[src/rtl/morse_stream_decoder.sv]
// Morse key stream decoder: times marks and gaps, classifies dots/dashes,
// decodes letters to ASCII and queues them in a first-word-fall-through FIFO.
module morse_stream_decoder #(
  parameter int TICKS_PER_UNIT   = 5_000_000,
  parameter int DASH_UNITS       = 2,
  parameter int LETTER_GAP_UNITS = 2,
  parameter int WORD_GAP_UNITS   = 5,
  parameter int FIFO_DEPTH       = 16
) (
  input  logic                          clk,
  input  logic                          reset,
  input  logic                          key,
  output logic [7:0]                    m_data,
  output logic                          m_valid,
  input  logic                          m_ready,
  output logic                          dot_pulse,
  output logic                          dash_pulse,
  output logic [5:0]                    sym_bits,
  output logic [2:0]                    sym_count,
  output logic [$clog2(FIFO_DEPTH):0]   fifo_count,
  output logic                          overflow
);

  localparam int WORD_T = WORD_GAP_UNITS * TICKS_PER_UNIT;
  localparam int DW     = $clog2(WORD_T + 1);
  localparam int AW     = $clog2(FIFO_DEPTH);
  localparam int CW     = AW + 1;

  localparam logic [DW-1:0] WORD_V   = DW'(WORD_T);
  localparam logic [DW-1:0] LETTER_V = DW'(LETTER_GAP_UNITS * TICKS_PER_UNIT);
  localparam logic [DW-1:0] ONE_V    = DW'(1);
  localparam logic [31:0]   DASH_T   = 32'(DASH_UNITS * TICKS_PER_UNIT);
  localparam logic [CW-1:0] FULL_V   = CW'(FIFO_DEPTH);

  typedef enum logic [1:0] {
    IDLE,
    MARK,
    GAP
  } state_t;

  state_t          state;
  state_t          state_nxt;
  logic [DW-1:0]   dur;
  logic [DW-1:0]   dur_inc;
  logic            key_edge;
  logic            is_dash;
  logic            letter_done;
  logic            word_done;
  logic            emit;
  logic [7:0]      emit_ch;

  logic [7:0]      mem [FIFO_DEPTH];
  logic [AW-1:0]   wptr;
  logic [AW-1:0]   rptr;
  logic            full;
  logic            rd;
  logic            wr;

  function automatic logic [7:0] decode(
    input logic [2:0] n,
    input logic [5:0] b
  );
    logic [7:0] ch;
    // element 0 sits in bit 0; 1 = dash
    case ({n, b})
      {3'd2, 6'd2}:  ch = 8'h41;
      {3'd4, 6'd1}:  ch = 8'h42;
      {3'd4, 6'd5}:  ch = 8'h43;
      {3'd3, 6'd1}:  ch = 8'h44;
      {3'd1, 6'd0}:  ch = 8'h45;
      {3'd4, 6'd4}:  ch = 8'h46;
      {3'd3, 6'd3}:  ch = 8'h47;
      {3'd4, 6'd0}:  ch = 8'h48;
      {3'd2, 6'd0}:  ch = 8'h49;
      {3'd4, 6'd14}: ch = 8'h4A;
      {3'd3, 6'd5}:  ch = 8'h4B;
      {3'd4, 6'd2}:  ch = 8'h4C;
      {3'd2, 6'd3}:  ch = 8'h4D;
      {3'd2, 6'd1}:  ch = 8'h4E;
      {3'd3, 6'd7}:  ch = 8'h4F;
      {3'd4, 6'd6}:  ch = 8'h50;
      {3'd4, 6'd11}: ch = 8'h51;
      {3'd3, 6'd2}:  ch = 8'h52;
      {3'd3, 6'd0}:  ch = 8'h53;
      {3'd1, 6'd1}:  ch = 8'h54;
      {3'd3, 6'd4}:  ch = 8'h55;
      {3'd4, 6'd8}:  ch = 8'h56;
      {3'd3, 6'd6}:  ch = 8'h57;
      {3'd4, 6'd9}:  ch = 8'h58;
      {3'd4, 6'd13}: ch = 8'h59;
      {3'd4, 6'd3}:  ch = 8'h5A;
      {3'd5, 6'd31}: ch = 8'h30;
      {3'd5, 6'd30}: ch = 8'h31;
      {3'd5, 6'd28}: ch = 8'h32;
      {3'd5, 6'd24}: ch = 8'h33;
      {3'd5, 6'd16}: ch = 8'h34;
      {3'd5, 6'd0}:  ch = 8'h35;
      {3'd5, 6'd1}:  ch = 8'h36;
      {3'd5, 6'd3}:  ch = 8'h37;
      {3'd5, 6'd7}:  ch = 8'h38;
      {3'd5, 6'd15}: ch = 8'h39;
      default:       ch = 8'h3F;
    endcase
    return ch;
  endfunction

  assign dur_inc  = (dur == WORD_V) ? dur : dur + ONE_V;
  assign key_edge = key != (state == MARK);
  assign is_dash  = 32'(dur) >= DASH_T;

  always_ff @(posedge clk or posedge reset) begin
    if (reset) begin
      state <= IDLE;
    end else begin
      state <= state_nxt;
    end
  end

  always_comb begin
    state_nxt   = state;
    dot_pulse   = 1'b0;
    dash_pulse  = 1'b0;
    letter_done = 1'b0;
    word_done   = 1'b0;
    case (state)
      IDLE: begin
        if (key) state_nxt = MARK;
      end
      MARK: begin
        if (!key) begin
          state_nxt  = GAP;
          dash_pulse = is_dash;
          dot_pulse  = !is_dash;
        end
      end
      GAP: begin
        if (key) begin
          state_nxt = MARK;
        end else if (dur_inc == WORD_V) begin
          word_done = 1'b1;
          state_nxt = IDLE;
        end else if (dur_inc == LETTER_V && sym_count != 3'd0) begin
          letter_done = 1'b1;
        end
      end
      default: state_nxt = IDLE;
    endcase
  end

  assign emit    = letter_done || word_done;
  assign emit_ch = word_done ? 8'h20 : decode(sym_count, sym_bits);

  always_ff @(posedge clk or posedge reset) begin
    if (reset) begin
      dur       <= '0;
      sym_bits  <= '0;
      sym_count <= '0;
    end else begin
      dur <= key_edge ? ONE_V : dur_inc;
      if (letter_done) begin
        sym_bits  <= '0;
        sym_count <= '0;
      end else if (dot_pulse || dash_pulse) begin
        // shifts past bit 5 fall off, so a 7th element changes nothing
        sym_bits <= sym_bits | (6'(dash_pulse) << sym_count);
        if (sym_count != 3'd7) sym_count <= sym_count + 3'd1;
      end
    end
  end

  assign full    = fifo_count == FULL_V;
  assign m_valid = fifo_count != '0;
  assign m_data  = m_valid ? mem[rptr] : 8'h00;
  assign rd      = m_valid && m_ready;
  assign wr      = emit && (!full || rd);

  always_ff @(posedge clk) begin
    if (wr) mem[wptr] <= emit_ch;
  end

  always_ff @(posedge clk or posedge reset) begin
    if (reset) begin
      wptr       <= '0;
      rptr       <= '0;
      fifo_count <= '0;
      overflow   <= 1'b0;
    end else begin
      if (wr) wptr <= wptr + AW'(1);
      if (rd) rptr <= rptr + AW'(1);
      case ({wr, rd})
        2'b10:   fifo_count <= fifo_count + CW'(1);
        2'b01:   fifo_count <= fifo_count - CW'(1);
        default: fifo_count <= fifo_count;
      endcase
      if (emit && full && !rd) overflow <= 1'b1;
    end
  end

endmodule

[config.mk]
export PLATFORM = ihp-sg13g2
export DESIGN_NAME = morse_stream_decoder
export DESIGN_NICKNAME = d
export VERILOG_FILES = /design/src/rtl/morse_stream_decoder.sv
export SDC_FILE = /design/constraint.sdc
export NUM_CORES = 1
export LEC_CHECK = 0
export BUFFER_PORTS_ARGS = -buffer_cell sg13g2_buf_2
export CAP_MARGIN = 25
export CORE_ASPECT_RATIO = 1.1
export CORE_MARGIN = 24
export CORE_UTILIZATION = 62
export DETAILED_ROUTE_END_ITERATION = 12
export PLACE_DENSITY = 0.91
export SYNTH_ARGS = -nofsm -noshare
export SYNTH_HDL_FRONTEND = slang
export SYNTH_SLANG_ARGS = --single-unit
[constraint.sdc]
create_clock -name clk -period 1.9 [get_ports clk]
set_input_delay 0.38 -clock clk [delete_from_list [all_inputs] [get_ports clk]]
set_output_delay 0.38 -clock clk [all_outputs]
set_load 0.01 [all_outputs]
==> results of run 1 <==
## path summary, 6_finish.rpt
check | startpoint | to | cells after the start
max in group asynchronous | reset | fifo_count[2] | 4
setup / recovery | dur[9] | mem[14][4] | 14
hold / removal | key | state[1] | 2
setup reg to reg | dur[9] | mem[14][4] | 14
hold reg to reg | overflow | overflow | 1
min in group asynchronous | reset | dur[10] | 2
## power groups by stage
stage                     Clock [mW]  Sequential [mW]  Combinational [mW]
after global placement             0             4.93                1.40
final                           3.86             4.95                1.73
after floorplan                    0             4.84                1.28
after detailed placement           0             4.93                1.42
after global routing            3.93             4.95                1.76
after CTS                       3.67             4.91                1.51
## cell type report
| class | instances | area (um^2) | area share [%] |
|---|---|---|---|
| sequential | 162 | 7960 | 37.4 |
| multi-input combinational | 625 | 7300 | 34.3 |
| timing repair buffer | 275 | 3590 | 16.9 |
| clock buffer | 49 | 1500 | 7.06 |
| tie | 113 | 820 | 3.85 |
| inverter | 21 | 114 | 0.536 |
| clock inverter | 2 | 10.9 | 0.0511 |
## sequential cells by signal, indices dropped and copies added, names as in the netlist
register    cells
wptr            4
dur            25
overflow        1
rptr            4
mem           112
sym_bits        6
state           2
sym_count       3
fifo_count      5
## cell usage in the layout (no fill, tap or decap), drive strengths merged
master,n
nor3,16
and3,7
nand2,136
o21ai,121
dfrbpq,162
a221oi,3
a21oi,27
a21o,6
nor2,61
a22oi,7
and4,3
nand3,29
nand4,24
inv,23
buf,324
mux4,35
and2,14
xnor2,22
nand2b,18
nand3b,18
or3,2
mux2,18
or4,2
nor4,14
or2,6
tielo,1
nor2b,21
tiehi,112
xor2,15
## kinds of logic after synthesis
group                     after synthesis
muxes                                  53
other                                   2
AOI/OAI and AO/OA                     164
and+or+nand+nor                       371
buffers and inverters                 126
xor gates and xnor gates               37
DFF                                   162
## stage by stage
step | hold slack [ns] | instance area, um^2
global route | 0.177 | 21300
CTS | 0.164 | 20100
detailed placement | 0.277 | 17600
finish | 0.206 | 21300
floorplan | 0.258 | 17000
global placement | 0.270 | 17600
## timing repair
action / CTS / global route
hold endpoints to repair: 0 / 0
resized for setup: 99 / 136
setup buffers: 51 / 49
endpoints found under the setup margin: 130 / 132
pin swaps: 30 / 56
## layer usage
layer	GRT usage (%)	up-vias	wire length (um)
Metal3	18.1	1405	21600
Metal2	36.2	4731	23200
Metal5	0.0391	-	512
Metal4	4.44	82	13000
Metal1	-	3859	-
==> impl_metrics.csv, run 1 <==
group,metric,value,unit
finish,fin_nets,1251,
sta,rsz0062_at_grt,"yes",
critical_path,critical_path_class,"reg -> reg",
finish,n_antenna_cell,0,
sta,period_needed,2.50,ns
global_routing,grt_pass1_wl,70.5,mm
critical_path,reg2reg_setup_slack,-0.60,ns
finish,fill_cells,696,
placed_design,post-place-cells,1106,
global_routing,gr-total-overflow,0,
job,cap_violations,0,
clock_network,ctsHoldBuffers,0,
critical_path,worstPathMaxFanout,6,
pwr,comb_power_share,16.4,%
sta,relSlewSlack,79.9,%
sta,worst_pin_slew,0.503,ns
sta,finalWorstSetupSlack,-0.601,ns
synth,yosys_warnings,1,
synth,synth_area,16200,um^2
drt,wl,58.4,mm
critical_path,worst_ep_required_time,2.12,ns
drt,drtIter0Drc,1480,
clock_network,clkSinkCount,162,
synth,synthDistinctLibCells,34,
synth,syn_inst,915,
floorplanning,num_tap_cells,0,
synth,synth-simple-area-share,20.0,%
sta,setup_viol,133,
run_status,violations,"fanout limit, setup timing",
sta,hold_violations,0,
pwr,ir_worst_vdd,0.00577,V
run_status,status,"complete, but fails checks",
drt,dr.pass1.iters,5,
synth,synth_comb_area_leader,"simple AND/OR/NAND/NOR gates",
synth,syn_area_per_cell,17.7,um^2
sta,clock_skew,0.0158,ns
pwr,sw_frac_of_total,20.9,%
sta,max_freq,400,MHz
synth,synth_top_area_share,48.9,%
clock_network,insertion_delay,0.39,ns
floorplanning,die_h,218,um
critical_path,worstSetupStartpointType,"register",
global_routing,grt_max_degree,17,
clock_network,root_buffer,"buf_8",
finish,drive_above_1_share,23.4,%
synth,synth_area_leaders,"dfrbpq_1, mux4_1, o21ai_1, nand2_1, nor2_1",
pwr,p_leak,496,nW
synth,post_synth_mux_area_share,10.2,%
clock_network,cts.clk_slew.worst_paths,0.03,ns
synth,synth_top_area_cell,"dfrbpq_1",
sta,slew_viol_final,0,
clock_network,cts_tree,"built",
drt,viasPerCell,8.08,
critical_path,critPathTopFamily,"simple AND/OR/NAND/NOR gates",
drt,wl_per_cell,46.8,um
pwr,pwr-share-seq,47.0,%
drt,vias,10100,
drt,final_antenna_net_count,0,
critical_path,critPathMaxStageDelay,0.33,ns
pwr,p_total,10.5,mW
pwr,p_sw,2.20,mW
global_routing,grt_pass1_vias,9014,
floorplanning,rows,44,
placed_design,gp_congestion,0.483,
clock_network,cts_max_level,5,
min_path,hold_path_class,"in -> reg",
sta,drv_fanout,1,
floorplanning,core-area,25600,um^2
placed_design,dpl.hpwl,23.2,mm
critical_path,cp_cell_sequence,"nand4_1 -> buf_4 -> buf_1 -> nor4_2 -> nand4_1 -> a221oi_1 -> a22oi_1 -> buf_4 -> buf_8 -> buf_1 -> nand3b_1 -> buf_4 -> buf_8 -> o21ai_1",
floorplanning,start_util,63.3,%
synth,synthXorXnorAreaFrac,3.31,%
synth,ys_seq_area_share,48.9,%
critical_path,arrival,2.72,ns
critical_path,cp_num_buf_inv,7,
pwr,p_int,8.32,mW
pwr,power_density,494,nW/um^2
critical_path,endpoint_kind,"register",
synth,synth_compound_area_share,9.48,%
pwr,p_clk_share,36.6,%
synth,synth.most_common_cell,"dfrbpq_1",
critical_path,cp_common_cell,"buf_4",
synth,yosys_register_bits,162,
sta,fin_crit_sh,132,%
global_routing,track_usage,14.0,%
placed_design,place_ws,-0.117,ns
critical_path,crit_slowest_cell,"a221oi_1",
synth,ys_top_cells_by_count,"dfrbpq_1, nand2_1, o21ai_1",
global_routing,antenna_found_initial,0,
finish,area_growth,31.3,%
clock_network,cts_buffer_depth,3,
drt,drc_errors,0,
finish,finalNonFillerCells,1247,
floorplanning,io_pins,30,
sta,tns,-57.39,ns
clock_network,numCtsBuffers,49,
synth,synth_flop_cell,"dfrbpq_1",
floorplanning,die-area,44000,um^2
floorplanning,die_w,202,um
placed_design,io_buffers,28,
finish,final_core_utilization,83.1,%
(Power assumes the default switching activity.)
==> run 2: changes to the inputs <==
Settings changed: CORE_MARGIN 24 to 18.
==> run 2 against run 1 <==
Net effect:
- clock skew rose by 0.0055 ns
- fmax rose by 3.8%
- critical path type unchanged
- the flow still finishes with violations (fanout limit, setup timing)
- die area fell by 11%
- worst hold slack got worse by 0.0053 ns
- setup slack improved by 0.093 ns
- final area fell by 1.5%
- first-iteration DRC count rose by 6.2%
==> impl_metrics.csv, run 2 (synthesized netlist as in run 1, its figures left out) <==
group,metric,value,unit
drt,dr.pass1.iters,5,
drt,wl_per_cell,46.7,um
finish,top_register,"mem",
floorplanning,num_tap_cells,0,
floorplanning,start_util,63.5,%
finish,area_growth,29.2,%
finish,finalInstanceArea,21000,um^2
placed_design,dpl_cell_area,17500,um^2
clock_network,numCtsBuffers,49,
finish,final_core_utilization,82.1,%
critical_path,worstPathMaxFanout,8,
clock_network,cts.clk_slew.worst_paths,0.03,ns
drt,drc_errors,0,
global_routing,grt_pass1_wl,69.4,mm
placed_design,post-place-cells,1095,
drt,wl_metal3,20.4,mm
run_status,status,"complete, but fails checks",
critical_path,worst_ep_required_time,2.12,ns
finish,final_common_cell,"dfrbpq_1",
sta,worst_pin_slew,0.495,ns
drt,vias,10000,
clock_network,insertion_delay,0.39,ns
global_routing,grt_pass1_vias,8818,
drt,wl,56.7,mm
critical_path,crit_slowest_cell,"a221oi_1",
finish,n_antenna_cell,0,
placed_design,io_buffers,28,
floorplanning,die-area,39100,um^2
finish,finalNonFillerCells,1214,
pwr,p_leak,510,nW
floorplanning,core-area,25500,um^2
clock_network,cts_buffer_depth,3,
min_path,hold_path_class,"in -> reg",
floorplanning,rows,44,
min_path,hp-start,"key",
critical_path,cp_cell_sequence,"nand4_1 -> buf_4 -> buf_1 -> nor4_2 -> nand3_1 -> a221oi_1 -> a22oi_1 -> buf_8 -> buf_1 -> nand3b_1 -> buf_2 -> buf_8 -> o21ai_1",
sta,finalWorstSetupSlack,-0.508,ns
clock_network,clkSinkCount,162,
sta,slew_viol_final,0,
drt,viasPerCell,8.26,
drt,final_antenna_net_count,0,
critical_path,critical_path_class,"reg -> reg",
sta,tns,-50.30,ns
global_routing,antenna_found_initial,0,
floorplanning,die_w,190,um
critical_path,arrival,2.63,ns
job,cap_violations,0,
pwr,ir_worst_vdd,0.0135,V
drt,drt-metal2-wl,22.6,mm
floorplanning,die_h,206,um
global_routing,gr-total-overflow,0,
sta,max_freq,415,MHz
sta,drv_fanout,1,
placed_design,place_ws,-0.185,ns
finish,fill_cells,695,
sta,fin_hold_ws,0.201,ns
clock_network,cts_max_level,5,
critical_path,worstSetupStartpointType,"register",
clock_network,root_buffer,"buf_8",
clock_network,ctsHoldBuffers,0,
finish,largest_reg_flops,112,
sta,fin_crit_sh,127,%
sta,relSlewSlack,80.3,%
critical_path,reg2reg_from,"dur[0]",
min_path,hold_path_depth,2,
placed_design,gp_congestion,0.464,
placed_design,dpl.hpwl,23.3,mm
finish,fin_nets,1218,
sta,clock_skew,0.0213,ns
pwr,power_density,504,nW/um^2
critical_path,reg2reg_setup_slack,-0.51,ns
global_routing,track_usage,16.0,%
sta,setup_viol,139,
sta,rsz0062_at_grt,"yes",
finish,drive_above_1_share,23.7,%
clock_network,cts_tree,"built",
sta,period_needed,2.41,ns
drt,drtIter0Drc,1572,
global_routing,grt_max_degree,17,
pwr,p_total,10.6,mW
critical_path,r2r-end,"mem[3][2]",
finish,mostFrequentLayoutCells,"dfrbpq_1, o21ai_1, tiehi",
run_status,violations,"fanout limit, setup timing",
critical_path,critPathMaxStageDelay,0.29,ns
sta,hold_violations,0,
critical_path,endpoint_kind,"register",
critical_path,rr_worst_depth,13,
finish,reg.largest.list,"mem (112), dur (25), sym_bits (6)",
floorplanning,io_pins,30,
min_path,min_to,"state[1]",
drt,dr_wl_metal4,13.4,mm
-- run 2: repair_timing --
| action | 4_1_cts | 5_1_grt |
|---|---|---|
| endpoints found under the hold margin | 0 | 0 |
| setup buffers | 36 | 43 |
| gates resized for setup | 116 | 115 |
| endpoints found under the setup margin | 130 | 139 |
| pin swaps | 29 | 52 |
-- run 2: critical path: cells and delay by family (launching register included) --
| kind | cells | cell delay [ns] |
|---|---|---|
| AOI/OAI and AO/OA | 3 | 0.61 |
| buffers and inverters | 6 | 0.70 |
| DFF | 1 | 0.19 |
| and+or+nand+nor | 4 | 0.73 |
-- run 2: per-layer routing --
layer / global-route usage [%] / part of all wire [%] / vias to the layer above
Metal5: 0 / 0.60 / -
Metal1: - / - / 3810
Metal3: 19.7 / 36 / 1394
Metal4: 6.97 / 24 / 80
Metal2: 40.9 / 40 / 4743
-- run 2: worst max-delay path by stage --
stage / cells past startpoint / from / slack (ns) / end
after floorplan: 12 / dur[1] / 0.14 / mem[1][4]
after global placement: 11 / dur[2] / -0.1 / mem[5][3]
after detailed placement: 11 / dur[2] / -0.19 / mem[11][2]
after CTS: 12 / dur[7] / -0.14 / mem[15][6]
after global routing: 13 / dur[8] / -0.63 / mem[3][2]
final: 13 / dur[0] / -0.51 / mem[3][2]
-- run 2: area by class of cell --
type                            instances  area, um^2  area share [%]
Multi-Input combinational cell        625        7360            35.1
Sequential cell                       162        7950            37.9
Tie cell                              113         820            3.91
Timing Repair Buffer                  242        3220            15.3
Clock buffer                           49        1500            7.17
Inverter                               21         114           0.545
Clock inverter                          2        10.9          0.0519
-- run 2: power breakdown --
part	switching [mW]	internal [mW]
clock network	1.32	2.50
logic	0.681	1.12
registers	0.196	4.76
